<file path="src/rtl/pixel_collector.sv">
// pixel_collector: assembles the serial result bit stream MSB-first into
// PIXEL_BITS-wide pixels and buffers them in a first-word-fall-through FIFO
// for the scan-out pipeline.
// Optional feature macro: PIXEL_COLLECTOR_STATUS_EN (sticky overflow/underflow).
module pixel_collector #(
  parameter int unsigned PIXEL_BITS = 4,
  parameter int unsigned FIFO_DEPTH = 8
) (
  input  logic                              clk,
  input  logic                              rst,
  input  logic                              valid_bit,
  input  logic                              output_bit,
  input  logic                              flush,
  input  logic                              pop,
  output logic [PIXEL_BITS-1:0]             pixel,
  output logic                              pixel_valid,
  output logic                              fifo_full,
  output logic [$clog2(FIFO_DEPTH):0]       fill_level,
  output logic                              overflow,
  output logic                              underflow
);

  localparam int unsigned CW = $clog2(PIXEL_BITS);
  localparam int unsigned AW = $clog2(FIFO_DEPTH);
  localparam int unsigned LW = AW + 1;

  logic [PIXEL_BITS-1:0] shift_q;
  logic [CW-1:0]         cnt_q;
  logic [PIXEL_BITS-1:0] mem [FIFO_DEPTH];
  logic [AW-1:0]         rd_ptr;
  logic [AW-1:0]         wr_ptr;

  logic [PIXEL_BITS-1:0] word_c;
  logic                  complete_c;
  logic                  do_pop_c;
  logic                  do_push_c;
  logic [LW-1:0]         level_nxt_c;

  // Head of FIFO falls through combinationally; RAM is cleared so it reads 0 when empty after reset/flush
  assign pixel = mem[rd_ptr];

  // Pixel completion and FIFO push/pop decisions
  always_comb begin
    word_c      = {shift_q[PIXEL_BITS-2:0], output_bit};
    complete_c  = valid_bit && (cnt_q == CW'(PIXEL_BITS - 1));
    do_pop_c    = pop && (fill_level != '0);
    do_push_c   = complete_c && (!fifo_full || do_pop_c);
    level_nxt_c = fill_level + LW'(do_push_c) - LW'(do_pop_c);
  end

  // Serial-to-parallel assembler; idle cycles leave it untouched
  always_ff @(posedge clk or posedge rst) begin
    if (rst) begin
      shift_q <= '0;
      cnt_q   <= '0;
    end else if (flush) begin
      shift_q <= '0;
      cnt_q   <= '0;
    end else if (valid_bit) begin
      shift_q <= word_c;
      cnt_q   <= complete_c ? '0 : cnt_q + CW'(1);
    end
  end

  // Pixel storage
  always_ff @(posedge clk or posedge rst) begin
    if (rst) begin
      for (int i = 0; i < int'(FIFO_DEPTH); i++) mem[i] <= '0;
    end else if (flush) begin
      for (int i = 0; i < int'(FIFO_DEPTH); i++) mem[i] <= '0;
    end else if (do_push_c) begin
      mem[wr_ptr] <= word_c;
    end
  end

  // Pointers and registered occupancy/status
  always_ff @(posedge clk or posedge rst) begin
    if (rst) begin
      rd_ptr      <= '0;
      wr_ptr      <= '0;
      fill_level  <= '0;
      pixel_valid <= 1'b0;
      fifo_full   <= 1'b0;
    end else if (flush) begin
      rd_ptr      <= '0;
      wr_ptr      <= '0;
      fill_level  <= '0;
      pixel_valid <= 1'b0;
      fifo_full   <= 1'b0;
    end else begin
      if (do_push_c) wr_ptr <= wr_ptr + AW'(1);
      if (do_pop_c)  rd_ptr <= rd_ptr + AW'(1);
      fill_level  <= level_nxt_c;
      pixel_valid <= (level_nxt_c != '0);
      fifo_full   <= (level_nxt_c == LW'(FIFO_DEPTH));
    end
  end

`ifdef PIXEL_COLLECTOR_STATUS_EN
  // Sticky error flags: dropped pixel, pop on empty FIFO
  always_ff @(posedge clk or posedge rst) begin
    if (rst) begin
      overflow  <= 1'b0;
      underflow <= 1'b0;
    end else if (flush) begin
      overflow  <= 1'b0;
      underflow <= 1'b0;
    end else begin
      if (complete_c && fifo_full && !do_pop_c) overflow <= 1'b1;
      if (pop && (fill_level == '0))            underflow <= 1'b1;
    end
  end
`else
  assign overflow  = 1'b0;
  assign underflow = 1'b0;
`endif

endmodule

</file>
<file path="config.mk">
export PLATFORM = asap7
export DESIGN_NAME = pixel_collector
export DESIGN_NICKNAME = d
export VERILOG_FILES = /design/src/rtl/pixel_collector.sv
export SDC_FILE = /design/constraint.sdc
export NUM_CORES = 1
export LEC_CHECK = 0
export BUFFER_PORTS_ARGS = -buffer_cell BUFx2_ASAP7_75t_R
export CAP_MARGIN = 20
export CORE_MARGIN = 1
export CORE_UTILIZATION = 29
export CORNER = TC
export DETAILED_ROUTE_END_ITERATION = 12
export GPL_TIMING_DRIVEN = 0
export SLEW_MARGIN = 20
export SYNTH_ARGS = -nofsm -noshare
export SYNTH_HDL_FRONTEND = slang
export SYNTH_SLANG_ARGS = --single-unit
</file>
<file path="constraint.sdc">
# times in ps, capacitances in fF
create_clock -name clk -period 450 [get_ports clk]
set_clock_uncertainty 15 [all_clocks]
set_input_delay 67.5 -clock clk [delete_from_list [all_inputs] [get_ports clk]]
set_output_delay 67.5 -clock clk [all_outputs]
set_load 2 [all_outputs]
</file>
==> out/qor.yml <==
startpoint_type: "flip-flop"
critPathKind: "reg -> out"
synth.most_common_cell: "DFFASRHQNx1"
drive_above_1_share: 0.3020
ff_latch_area_um2: 18.57
drc: 0
finalCritPeriodShare: 0.8961
ir_drop_mv: 1.669
slew_headroom: 0.6542
cts_sinks: 49
slew_viol_final: 0
die_w_um: 13.78
synth_warnings: 1
p_int_mw: 0.1927
synth_area_per_cell_um2: 0.1443
synthCells: 279
layout_min_cycle_time_ps: 403.3
drt_wl_total_um: 801
wl_m4_um: 56
cp.arrival_ps: 321
syn_to_final_growth_pct: 17.39
ctsResizeCount: 0
switching_share: 0.4007
clock_tree.buffer_depth: 2
pin_count: 18
start_util: 0.2959
synth_largest_area_cell: "DFFASRHQNx1"
p_per_area_nw_per_um2: 6807
postCtsSetupRepairBufs: 0
diodes: 0
fin_total_pwr_mw: 0.3217
highest_layer: "M5"
m2Wirelength_um: 343
timing.fmax_mhz: 2480
fp.coreArea_um2: 136.0
synth_seq_area_share: 0.4614
globalplace.congestion: 0.5413
grt_pass1_vias: 2534
cp-end-kind: "primary output"
multi_input_area_um2: 18.66
synthesis.area_um2: 40.26
yosys-top-cells-count: "DFFASRHQNx1, OR3x1, OAI21x1"
ys_async_sr_fraction: 1.000
place_hpwl_um: 582.9
dieHeight_um: 13.78
place_area_um2: 46.47
dr.pass1.iters: 3
clock_latency_ps: 58
synth.area.top_cells: "DFFASRHQNx1, OAI21x1, OR3x1"
fill_cells: 667
vias: 2713
rsz0062_at_grt: "false"
synth_cell_types: 34
grt_max_degree: 25
grt_overflow: 0
holdBufCountCts: 0
hold_ws_ps: -0.01066
total_leakage_power_nw: 34.36
tritoncts: "built"
clkPwrFrac: 0.222
tightestPinTransition_ps: 110.7
routed-wl-m3_um: 393
fin_tns_setup_ps: 0
grt_pass1_wl_um: 1300
final_area_um2: 47.25
cts.reportedPaths.clkPinSlew_ps: 27
cts_buffers: 5
gr-usage-all-layers: 0.05305
port_buffers: 14
synthFlopType: "DFFASRHQNx1"
run_status: "finished, violations left"
setup_viol: 0
cts-root-buf: "BUFx4"
ant_nets: 0
viasPerCell: 6.208
drt_iter0_drc: 60
seq_power_share: 0.312
worstPathRequired_ps: 368
num-nets-final: 358
hold_viol: 1
netlist.area_leader.share: 0.4614
rows: 43
synth-seq-cells: 49
cts.htree.levels: 2
hold_path.class: "in -> async"
p_sw_mw: 0.1289
maxCapViolCount: 0
cp_max_fo: 9
p_comb_frac: 0.466
die-area_um2: 189.9
violations: "negative hold slack"
wl_per_cell_um: 1.833
[power by group through the flow]
| stage | Combinational [mW] | Sequential [mW] | Clock (mW) |
|---|---|---|---|
| finish | 0.150 | 0.100 | 0.0714 |
| CTS | 0.151 | 0.100 | 0.0725 |
| floorplan | 0.123 | 0.102 | 0 |
| detailed placement | 0.151 | 0.103 | 0 |
| global placement | 0.148 | 0.103 | 0 |
| global route | 0.158 | 0.101 | 0.0760 |
[placed cells by master, fill, tap and decap left out, types with 2 or more instances in the layout]
cell	instances
DFFASRHQNx1	49
TIEHIx1	49
OR3x1	35
OAI21x1	33
BUFx2	30
INVx1	28
NAND2x1	21
OA211x2	18
XNOR2x2	9
OR2x2	7
AND2x2	7
NOR2x1	6
AO21x1	6
AND3x1	5
OR4x2	5
AND4x1	5
OA21x2	5
BUFx4	5
AO21x2	3
OR3x2	3
AOI21x1	2
INVx2	2
TIELOx1	2
BUFx10	2
[per-layer routing]
layer	up-vias	global-route usage
M7	-	0
M6	0	0
M5	0	0.01059
M4	13	0.01388
M3	106	0.1040
M2	1560	0.1298
M1	1034	-
[critical path, stage by stage (launching register included)]
cell and delay (ps):
DFFASRHQNx1 57, BUFx2 34, INVx1 42, OA211x2 53
OR3x1 32, OA21x2 19, BUFx2 22
[registers in the layout, summed over array words and instances (netlist names)]
signal       count
mem             32
fill_level       4
wr_ptr           3
cnt_q            2
shift_q          3
rd_ptr           3
fifo_full        1
pixel_valid      1
[metrics by stage]
| step | std cells | hold slack, ps | worst slack (ps) | utilization |
|---|---|---|---|---|
| after global placement | 428 | 51.84 | 42.92 | 0.3376 |
| final | 437 | -0.01066 | 46.75 | 0.3473 |
| after floorplan | 328 | 49.31 | 77.53 | - |
| after detailed placement | 430 | 52.84 | 41.18 | 0.3416 |
| after global routing | 437 | 0.5542 | 32.88 | 0.3473 |
| after CTS | 437 | 0.6135 | 45.51 | 0.3473 |
[path summary, 6_finish.rpt]
path	cells after the start	slack (ps)	endpoint	startpoint
min	2	-0.01	shift_q[0]	rst
min reg2reg	2	51	mem[6]	mem[6]
max in group asynchronous	4	327	mem[23]	rst
max reg2reg	8	49	pixel_valid	fill_level[0]
min in group clk	2	25	shift_q[0]	output_bit
max	6	47	pixel[2]	rd_ptr[1]
[logic make-up (layout without fill, tap and decap cells)]
group	after synthesis	count (layout)	share of synthesized area
compound gates	70	70	0.2003
simple gates	98	98	0.2224
xor+xnor	9	9	0.03586
flops	49	49	0.4614
other cells	2	51	0.002173
fa+ha+maj	1	1	0.005071
buf+inv	50	73	0.07280
[final cells by class]
cell class | count | share of cell area
buffer | 18 | 0.02962
tap | 86 | 0.05307
timing repair buffer | 16 | 0.03271
tie | 51 | 0.04721
clock buffer | 6 | 0.01512
sequential | 49 | 0.3931
clock inverter | 1 | 0.001543
inverter | 32 | 0.03271
multi-input combinational | 178 | 0.3949
Power figures use the tool's default switching activity.
